<file path="src/rtl/fifo_rd_stream.sv">
// fifo_rd_stream
//   Turns the one-cycle-latency read port of an upstream FIFO into a
//   first-word-fall-through valid/ready stream, using a 3-entry circular
//   skid buffer.
//
// Ports
//   rd_clk        sole clock, rising edge
//   rd_rst        synchronous active-high reset
//   fifo_empty    upstream FIFO empty flag
//   fifo_rd_en    read request to the upstream FIFO
//   fifo_rd_data  upstream read data, valid the cycle after an accepted read
//   out_valid     downstream valid
//   out_ready     downstream ready
//   out_data      downstream data (head of the buffer)
//   level         words currently held in the buffer (excludes inflight word)
//   xfer_cnt      completed downstream transfers, wraps
module fifo_rd_stream #(
  parameter int unsigned DATA_WIDTH = 4,
  parameter int unsigned CNT_WIDTH  = 16
) (
  input  logic                  rd_clk,
  input  logic                  rd_rst,
  input  logic                  fifo_empty,
  output logic                  fifo_rd_en,
  input  logic [DATA_WIDTH-1:0] fifo_rd_data,
  output logic                  out_valid,
  input  logic                  out_ready,
  output logic [DATA_WIDTH-1:0] out_data,
  output logic [1:0]            level,
  output logic [CNT_WIDTH-1:0]  xfer_cnt
);

  logic [DATA_WIDTH-1:0] buffer [3];
  logic [1:0]            count;
  logic [1:0]            wr_idx;
  logic [1:0]            rd_idx;
  logic                  inflight;
  logic                  xfer;

  function automatic logic [1:0] next_idx(input logic [1:0] idx);
    return (idx == 2'd2) ? 2'd0 : idx + 2'd1;
  endfunction

  // Reads are only requested while the buffer can absorb the word already
  // in flight plus the new one, so the buffer can never overflow and
  // out_ready never reaches fifo_rd_en combinationally.
  always_comb begin
    fifo_rd_en = !rd_rst && !fifo_empty &&
                 (({1'b0, count} + {2'b00, inflight}) < 3'd3);
  end

  always_comb begin
    out_valid = (count != 2'd0);
    out_data  = buffer[rd_idx];
    level     = count;
    xfer      = out_valid && out_ready;
  end

  always_ff @(posedge rd_clk) begin
    if (rd_rst) begin
      count    <= '0;
      inflight <= 1'b0;
      wr_idx   <= '0;
      rd_idx   <= '0;
      xfer_cnt <= '0;
    end else begin
      inflight <= fifo_rd_en;
      if (inflight) begin
        wr_idx <= next_idx(wr_idx);
      end
      if (xfer) begin
        rd_idx   <= next_idx(rd_idx);
        xfer_cnt <= xfer_cnt + 1'b1;
      end
      case ({inflight, xfer})
        2'b10:   count <= count + 2'd1;
        2'b01:   count <= count - 2'd1;
        default: count <= count;
      endcase
    end
  end

  // Storage needs no reset: count alone decides which entries are valid.
  always_ff @(posedge rd_clk) begin
    if (inflight && !rd_rst) begin
      buffer[wr_idx] <= fifo_rd_data;
    end
  end

endmodule

</file>
<file path="config.mk">
export PLATFORM = ihp-sg13g2
export DESIGN_NAME = fifo_rd_stream
export DESIGN_NICKNAME = d
export VERILOG_FILES = /design/src/rtl/fifo_rd_stream.sv
export SDC_FILE = /design/constraint.sdc
export NUM_CORES = 1
export LEC_CHECK = 0
export BUFFER_PORTS_ARGS = -buffer_cell sg13g2_buf_2
export CELL_PAD_IN_SITES_DETAIL_PLACEMENT = 0
export CELL_PAD_IN_SITES_GLOBAL_PLACEMENT = 1
export CORE_MARGIN = 18
export CORE_UTILIZATION = 47
export DETAILED_ROUTE_END_ITERATION = 12
export PLACE_DENSITY = 0.88
export SYNTH_ARGS = -nofsm -noshare
export SYNTH_HDL_FRONTEND = slang
export SYNTH_SLANG_ARGS = --single-unit
</file>
<file path="constraint.sdc">
create_clock -name rd_clk -period 3.1 [get_ports rd_clk]
set_input_delay 0.31 -clock rd_clk [delete_from_list [all_inputs] [get_ports rd_clk]]
set_output_delay 0.31 -clock rd_clk [all_outputs]
set_load 0.02 [all_outputs]
</file>
==> results of run 1 <==
==> through the flow <==
stage / power (W) / std cells / util (%) / hold WS, ns
final: 0.001004 / 252 / 59.68 / 0.2232
after CTS: 0.001013 / 252 / 59.68 / 0.2173
after floorplan: 0.0007658 / 209 / - / 0.2970
after global placement: 0.0007912 / 240 / 57.42 / 0.3071
after global routing: 0.001041 / 252 / 59.68 / 0.2078
after detailed placement: 0.0007947 / 240 / 57.42 / 0.3107
==> worst max-delay path by stage <==
stage	start	to	cells after the start
after floorplan	xfer_cnt[1]$_SDFFE_PP0P_	xfer_cnt[15]$_SDFFE_PP0P_	4
after global placement	rd_rst	xfer_cnt[1]$_SDFFE_PP0P_	7
after detailed placement	rd_rst	xfer_cnt[0]$_SDFFE_PP0P_	7
after CTS	xfer_cnt[1]$_SDFFE_PP0P_	xfer_cnt[15]$_SDFFE_PP0P_	4
after global routing	xfer_cnt[1]$_SDFFE_PP0P_	xfer_cnt[15]$_SDFFE_PP0P_	4
final	xfer_cnt[1]$_SDFFE_PP0P_	xfer_cnt[15]$_SDFFE_PP0P_	4
==> Yosys cell counts <==
cell	n	area, um^2
a21o_1	1	12.70
a21oi_1	15	136.1
and2_1	1	9.072
and4_1	1	14.52
buf_1	6	43.55
dfrbpq_1	37	1813
inv_1	9	48.99
mux2_1	15	272.2
nand2_1	9	65.32
nand2b_1	3	27.22
nand3_1	5	45.36
nand3b_1	3	38.10
nand4_1	2	21.77
nor2_1	15	108.9
nor2b_1	9	81.65
nor3_1	11	99.79
nor4_2	1	21.77
o21ai_1	14	127.0
or2_1	1	9.072
or3_1	4	50.80
or3_2	1	14.52
or4_1	1	14.52
tiehi	1	7.258
xnor2_1	7	101.6
xor2_1	1	14.52
==> cell type report <==
class	instances	area (um^2)	area share, %
clock buffer	9	130.6	3.360
clock inverter	3	16.33	0.4200
inverter	9	48.99	1.260
multi-input combinational	120	1286	33.08
sequential	37	1813	46.62
tie	37	268.5	6.906
timing repair buffer	37	324.8	8.353
==> cell families after synthesis <==
family | after synthesis | share of synthesized area, %
AO/OA/AOI/OAI | 30 | 8.622
XOR/XNOR | 8 | 3.630
other | 1 | 0.2269
buffers and inverters | 15 | 2.893
flip-flops | 37 | 56.66
multiplexers | 15 | 8.508
AND/OR/NAND/NOR | 67 | 19.46
==> registers in the layout (all words and copies together), names as in the netlist, named ones only <==
signal,count
inflight,1
rd_idx,2
buffer,12
xfer_cnt,16
level,2
wr_idx,2
==> layout by cell type, fill, tap and decap left out <==
cell,instances
nand4_1,2
nand2b_1,3
or3_1,4
or4_1,1
buf_2,31
dfrbpq_1,37
or2_1,1
nor2b_1,9
xnor2_1,7
mux2_1,15
nand3_1,5
nand3b_1,3
buf_4,9
or3_2,1
tiehi,37
a21o_1,1
nor2_1,15
nand2_1,9
a21oi_1,15
and4_1,1
inv_1,12
nor4_2,1
o21ai_1,14
xor2_1,1
and2_1,1
nor3_1,11
buf_1,6
==> power by group <==
part | total (W) | internal (W) | switching [W]
clock network | 0.000218 | 0.000109 | 0.000108
logic | 0.0000793 | 0.0000400 | 0.0000393
registers | 0.000707 | 0.000692 | 0.0000141
==> worst register-to-register path, stage delays in order, from the launching register on <==
cell and delay, ns:
dfrbpq_1 0.22, nand3_1 0.25, nor4_2 0.33, nand4_1 0.19, mux2_1 0.16
==> per-layer routing <==
| metal | vias up | GRT usage, % |
|---|---|---|
| Metal1 | 744 | - |
| Metal2 | 535 | 13.80 |
| Metal3 | 6 | 8.195 |
| Metal4 | 0 | 0 |
| Metal5 | - | 0 |
==> out/qor.txt, run 1 <==
Die Ht -> 118.5 um
Tapcells -> 0
#FFs+latches synth -> 37
cell row count -> 21
Final GP Congestion -> 0.4710
H-tree levels -> 3
WP data required -> 3.20 ns
antenna violations before repair -> 0
vias in the first global route -> 1,334
Avg WL per Cell -> 19.80 um
post-route cell area -> 0.003888 mm^2
setup bufs post-CTS -> 0
syn avg cell area -> 18.49 um^2
r2r startpoint -> xfer_cnt[1]$_SDFFE_PP0P_
clock buffer depth -> 2
DR WL Metal3 -> 2065 um
Fillers -> 353
Vias -> 1,285
DP Area -> 0.003741 mm^2
DR top layer -> Metal4
CP max-delay cell -> nor4_2
worst path buffer plus inverter count -> 0
slowest cell delay on critical path -> 0.33 ns
Top-Level Pins -> 32
DR vias/cell -> 5.099
width of the die -> 118.5 um
worst skew pair latency -> 0.22 ns
Root Driver -> buf_4
slew margin rel. -> 82.11%
fin crit share -> 40.99%
reg2reg path depth -> 4
Post-CTS Resized -> 0
share of cells above drive strength 1 -> 16.67%
dpl ws -> 1.760 ns
Power Density -> 258.1 mW/mm^2
Metal4 routed WL -> 18 um
initial core utilization -> 49.09%
hold worst-path end -> inflight$_SDFF_PP0_
Num CTS Buffers -> 9
Leak -> 178.8 nW
setup_tns -> 0 ns
drt first-iter violations -> 40
wirelength, routed -> 4990 um
Worst Tran Pin Value -> 0.4485 ns
Crit. End Element -> flip-flop
Peak VDD IR -> 1536 uV
hold path cells -> 2
Final nets -> 259
antenna cells -> 0
startpoint types -> flip-flop
die area -> 0.01404 mm^2
first-pass GRT wire length -> 8085 um
final worst path period need -> 1.271 ns
Core Region -> 0.006516 mm^2
GRT Overall Usage -> 5.325%
share of the yosys chip area belonging to registers -> 56.66%
outcome -> complete, no violations
Final Max Slew Viols -> 0
worst setup margin -> 1.829 ns
largest net degree at the start of global routing -> 9
Min-Delay Path Class -> in2reg
crit path DAT -> 1.37 ns
Distinct cells, synth -> 25
Fmax -> 787.0 MHz
gate count of the mapped netlist -> 173
Worst-path clk slew -> 0.04 ns
DRT antenna net count -> 0
pins over their fanout limit -> 0
synthesized cell area -> 0.003199 mm^2
Final Hold Vio Count -> 0
kind of cell adding the most delay to the critical path -> simple AND/OR/NAND/NOR gates
synth warn -> 1
PortBufs -> 31
Post-route DRC -> 0
Layout area overhead -> 21.55%
clock sinks -> 37
crit-path max FO -> 6
reg2reg end -> xfer_cnt[15]$_SDFFE_PP0P_
crit path kind -> reg2reg
post-route clock skew -> 0.005076 ns
CP cell instances -> nand3_1 -> nor4_2 -> nand4_1 -> mux2_1
Metal2 Wirelength -> 2905 um
HPWL after DPL -> 3864 um
hold path start -> fifo_empty
RSZ-0062 raised after global routing -> false
final setup fails -> 0
CTS tree -> done
Hold-fix buffers, CTS -> 0
Worst R2R Setup Slack -> 1.83 ns
Overflow after GRT -> 0
DR pass1 iterations -> 4
max-cap viol count -> 0
Power figures use the tool's default switching activity.
==> run 2, diff against run 1 <==
CORE_UTILIZATION = 45   (was 47)
PLACE_DENSITY = 0.85   (was 0.88)
clock period = 1.3 ns   (was 3.1 ns; I/O delays follow)
==> run 2 against run 1 <==
Net effect: clock-buffer cell count is the same; critical path depth stayed put; maximum frequency up 8.8%; clock skew increased by 0.0014 ns; worst hold slack lost 0.19 ns; clock power is 140% higher; utilization decreased by 3.6 points; routed wire length increased by 0.52%; worst setup slack worse by 1.7 ns; via count rose by 2.2%; cell count up 1.6%; critical endpoint is now xfer_cnt[14]$_SDFFE_PP0P_; highest routed layer unchanged.
==> out/qor.txt, run 2 (synthesis gave the netlist of run 1 again) <==
Min-Delay Path Class -> in2reg
Avg WL per Cell -> 19.59 um
clock buffer depth -> 2
Reg power frac -> 70.4%
outcome -> complete, no violations
largest register by flop count -> xfer_cnt
antenna violations before repair -> 0
Final nets -> 263
combinational share of power -> 7.8%
final worst path period need -> 1.168 ns
Metal4 routed WL -> 29 um
Die Ht -> 120.3 um
crit path DAT -> 1.27 ns
clock network power share -> 21.9%
Final GP Congestion -> 0.4854
Hold-fix buffers, CTS -> 0
width of the die -> 120.3 um
HPWL after DPL -> 3895 um
DR WL Metal3 -> 2212 um
Leak -> 203.0 nW
final setup fails -> 0
Final Hold Vio Count -> 0
max FFs per register -> 16
Fmax -> 856.2 MHz
Peak VDD IR -> 3235 uV
clock sinks -> 37
Vias -> 1,313
vias in the first global route -> 1,376
Cell Int Power -> 0.002007 W
DRT antenna net count -> 0
largest net degree at the start of global routing -> 9
Power Density -> 610.4 mW/mm^2
share of cells above drive strength 1 -> 16.41%
switching power -> 0.0003837 W
PortBufs -> 31
drt first-iter violations -> 44
H-tree levels -> 3
Post-route DRC -> 0
Overflow after GRT -> 0
wirelength, routed -> 5016 um
antenna cells -> 0
Power Total -> 0.002391 W
initial core utilization -> 45.79%
Final Max Slew Viols -> 0
Crit. End Element -> flip-flop
first-pass GRT wire length -> 8064 um
crit path kind -> reg2reg
Worst Tran Pin Value -> 0.3165 ns
most frequent cells in the layout -> dfrbpq_1, tiehi, buf_2
max-cap viol count -> 0
setup bufs post-CTS -> 0
Layout area overhead -> 22.46%
worst skew pair latency -> 0.22 ns
DR top layer -> Metal4
die area -> 0.01447 mm^2
RSZ-0062 raised after global routing -> false
post-route clock skew -> 0.006492 ns
Post-CTS Resized -> 0
switching share of power -> 16.05%
WP data required -> 1.40 ns
Num CTS Buffers -> 9
crit-path max FO -> 6
Root Driver -> buf_4
Tapcells -> 0
Core Region -> 0.006985 mm^2
CTS tree -> done
pins over their fanout limit -> 0
DR vias/cell -> 5.129
Fillers -> 406
setup_tns -> 0 ns
area of the multi-input gates -> 0.001286 mm^2
slew margin rel. -> 87.38%
Worst-path clk slew -> 0.04 ns
Top-Level Pins -> 32
biggest regs -> xfer_cnt (16), buffer (12)
cell row count -> 22
GRT Overall Usage -> 5.117%
fin crit share -> 89.84%
Metal2 Wirelength -> 2773 um
final core occ -> 56.08%
FF+latch area -> 0.001813 mm^2
startpoint types -> flip-flop
DR pass1 iterations -> 4
==> run 2: cell types whose count changed in the layout (fill, tap and decap cells not counted) <==
| cell | previous run | this run |
|---|---|---|
| buf_1 | 6 | 10 |
==> run 2: worst paths after layout <==
check / start / to / slack (ns) / depth (start not counted)
worst max-delay path: xfer_cnt[1]$_SDFFE_PP0P_ / xfer_cnt[14]$_SDFFE_PP0P_ / 0.13 / 4
worst min-delay path: fifo_empty / inflight$_SDFF_PP0_ / 0.04 / 2
worst max register to register: xfer_cnt[1]$_SDFFE_PP0P_ / xfer_cnt[14]$_SDFFE_PP0P_ / 0.13 / 4
worst min register to register: buffer[0][2]$_DFFE_PP_ / buffer[0][2]$_DFFE_PP_ / 0.32 / 1
==> run 2: metrics by stage <==
| step | hold WS, ns | std cells | setup WS [ns] | cell area, um^2 |
|---|---|---|---|---|
| 3_5_place_dp | 0.2633 | 244 | 0.1374 | 3770 |
| 6_report | 0.03753 | 256 | 0.1321 | 3917 |
| 3_3_place_gp | 0.2612 | 244 | 0.1810 | 3770 |
| 4_1_cts | 0.02809 | 256 | 0.1266 | 3917 |
| 5_1_grt | 0.02237 | 256 | 0.002441 | 3917 |
| 2_1_floorplan | 0.1881 | 209 | 0.1394 | 3460 |
==> run 2: area by class of cell <==
class | count | area share, %
sequential | 37 | 46.27
clock inverter | 3 | 0.4169
timing repair buffer | 41 | 9.032
inverter | 9 | 1.251
clock buffer | 9 | 3.335
multi-input combinational | 120 | 32.84
tie | 37 | 6.855
==> run 2: routing by layer <==
layer | up-vias | global-route usage, %
Metal2 | 551 | 12.88
Metal4 | 0 | 0
Metal1 | 748 | -
Metal3 | 14 | 8.147
Metal5 | - | 0
==> run 2: critical path, cell delays in order, from the launching register on <==
cell and delay (ns):
dfrbpq_1 0.22, nand3_1 0.23, or3_2 0.26, nor3_1 0.15, mux2_1 0.19
==> run 2: power groups by stage <==
stage | logic [W] | clock network, W | registers, W
finish | 0.000186 | 0.000523 | 0.00168
detailed placement | 0.000186 | 0 | 0.00170
global placement | 0.000185 | 0 | 0.00170
floorplan | 0.000132 | 0 | 0.00169
global route | 0.000207 | 0.000581 | 0.00169
CTS | 0.000188 | 0.000534 | 0.00168
==> run 3, diff against run 2 <==
CORE_MARGIN = default   (was 18)
==> run 3 against run 2 <==
Net effect: final area did not move; maximum frequency rose by 2.1%; global-route usage barely moved.
==> out/qor.txt, run 3 (synthesis gave the netlist of run 1 again) <==
drt first-iter violations -> 63
crit path DAT -> 1.24 ns
Crit. End Element -> flip-flop
Fmax -> 874.4 MHz
WP data required -> 1.40 ns
Metal2 Wirelength -> 2788 um
Final nets -> 263
clock network power share -> 21.7%
Metal4 routed WL -> 57 um
Power Total -> 0.002387 W
Min-Delay Path Class -> in2reg
wirelength, routed -> 4861 um
Final Hold Vio Count -> 0
RSZ-0062 raised after global routing -> false
fin crit share -> 87.97%
worst skew pair latency -> 0.22 ns
clock sinks -> 37
Cell Int Power -> 0.002007 W
Post-CTS Resized -> 0
Num CTS Buffers -> 9
final setup fails -> 0
antenna cells -> 0
largest register by flop count -> xfer_cnt
pins over their fanout limit -> 0
biggest regs -> xfer_cnt (16), buffer (12)
H-tree levels -> 3
Vias -> 1,273
most frequent cells in the layout -> dfrbpq_1, tiehi, buf_2
Overflow after GRT -> 0
outcome -> complete, no violations
Final Max Slew Viols -> 0
share of cells above drive strength 1 -> 16.41%
Reg power frac -> 70.5%
post-route cell area -> 0.003917 mm^2
GRT Overall Usage -> 5.087%
Final GP Congestion -> 0.4717
DR pass1 iterations -> 4
DRT antenna net count -> 0
Avg WL per Cell -> 18.99 um
max FFs per register -> 16
crit path kind -> reg2reg
switching power -> 0.0003799 W
post-route clock skew -> 0.002770 ns
Power Density -> 609.4 mW/mm^2
Layout area overhead -> 22.46%
switching share of power -> 15.91%
Tapcells -> 0
setup bufs post-CTS -> 0
final core occ -> 58.75%
DP Area -> 0.003770 mm^2
busiest grt layer -> Metal2
HPWL after DPL -> 3768 um
Metal2 usage -> 13.32%
Die Ht -> 119.3 um
Top-Level Pins -> 32
cell row count -> 21
PortBufs -> 31
Core Region -> 0.006668 mm^2
Fillers -> 376
Post-route DRC -> 0
first-pass GRT wire length -> 7862 um
CTS tree -> done
Hold-fix buffers, CTS -> 0
antenna violations before repair -> 0
Root Driver -> buf_4
GRT Metal4 Usage -> 0%
setup_tns -> 0 ns
max-cap viol count -> 0
Metal3 GRT Util -> 7.700%
final worst path period need -> 1.144 ns
Worst-path clk slew -> 0.04 ns
clock buffer depth -> 2
crit-path max FO -> 8
DR vias/cell -> 4.973
largest net degree at the start of global routing -> 9
Worst Tran Pin Value -> 0.3089 ns
Peak VDD IR -> 3522 uV
die area -> 0.01423 mm^2
initial core utilization -> 47.97%
slew margin rel. -> 87.68%
Leak -> 185.6 nW
startpoint types -> flip-flop
vias in the first global route -> 1,317
combinational share of power -> 7.8%
DR WL Metal3 -> 2016 um
width of the die -> 119.3 um
run 3: power by group through the flow:
| stage | Clock (W) | Sequential [W] | Combinational [W] |
|---|---|---|---|
| floorplan | 0 | 0.00169 | 0.000132 |
| finish | 0.000517 | 0.00168 | 0.000187 |
| global route | 0.000588 | 0.00169 | 0.000208 |
| CTS | 0.000539 | 0.00168 | 0.000189 |
| detailed placement | 0 | 0.00170 | 0.000187 |
| global placement | 0 | 0.00170 | 0.000186 |
run 3: final timing paths:
path	from	to	slack, ns	cells past startpoint
setup / recovery	level[1]$_SDFFE_PP0P_	xfer_cnt[11]$_SDFFE_PP0P_	0.16	4
hold / removal	fifo_empty	inflight$_SDFF_PP0_	0.03	2
setup reg to reg	level[1]$_SDFFE_PP0P_	xfer_cnt[11]$_SDFFE_PP0P_	0.16	4
hold reg to reg	buffer[0][1]$_DFFE_PP_	buffer[0][1]$_DFFE_PP_	0.32	1
run 3: area by class of cell:
class,instances,area [um^2],share of cell area (%)
sequential,37,1813,46.27
multi-input combinational,120,1286,32.84
timing repair buffer,41,353.8,9.032
tie,37,268.5,6.855
clock buffer,9,130.6,3.335
inverter,9,48.99,1.251
clock inverter,3,16.33,0.4169
run 3: per-layer routing:
layer,vias to the layer above,part of all wire (%)
Metal1,750,-
Metal2,511,57
Metal3,12,41
Metal4,0,1.2
Metal5,-,0
run 3: critical path, stage by stage (launching register included):
cell and delay [ns]:
dfrbpq_1 0.26, o21ai_1 0.21, or4_1 0.31, or3_1 0.17, a21oi_1 0.07
run 3: metrics by stage:
step	hold WS, ns	std cells	worst slack (ns)
final	0.02942	256	0.1564
after global routing	0.007154	256	0.04190
after CTS	0.01907	256	0.1470
after detailed placement	0.2619	244	0.1688
after global placement	0.2607	244	0.1853
after floorplan	0.1881	209	0.1394
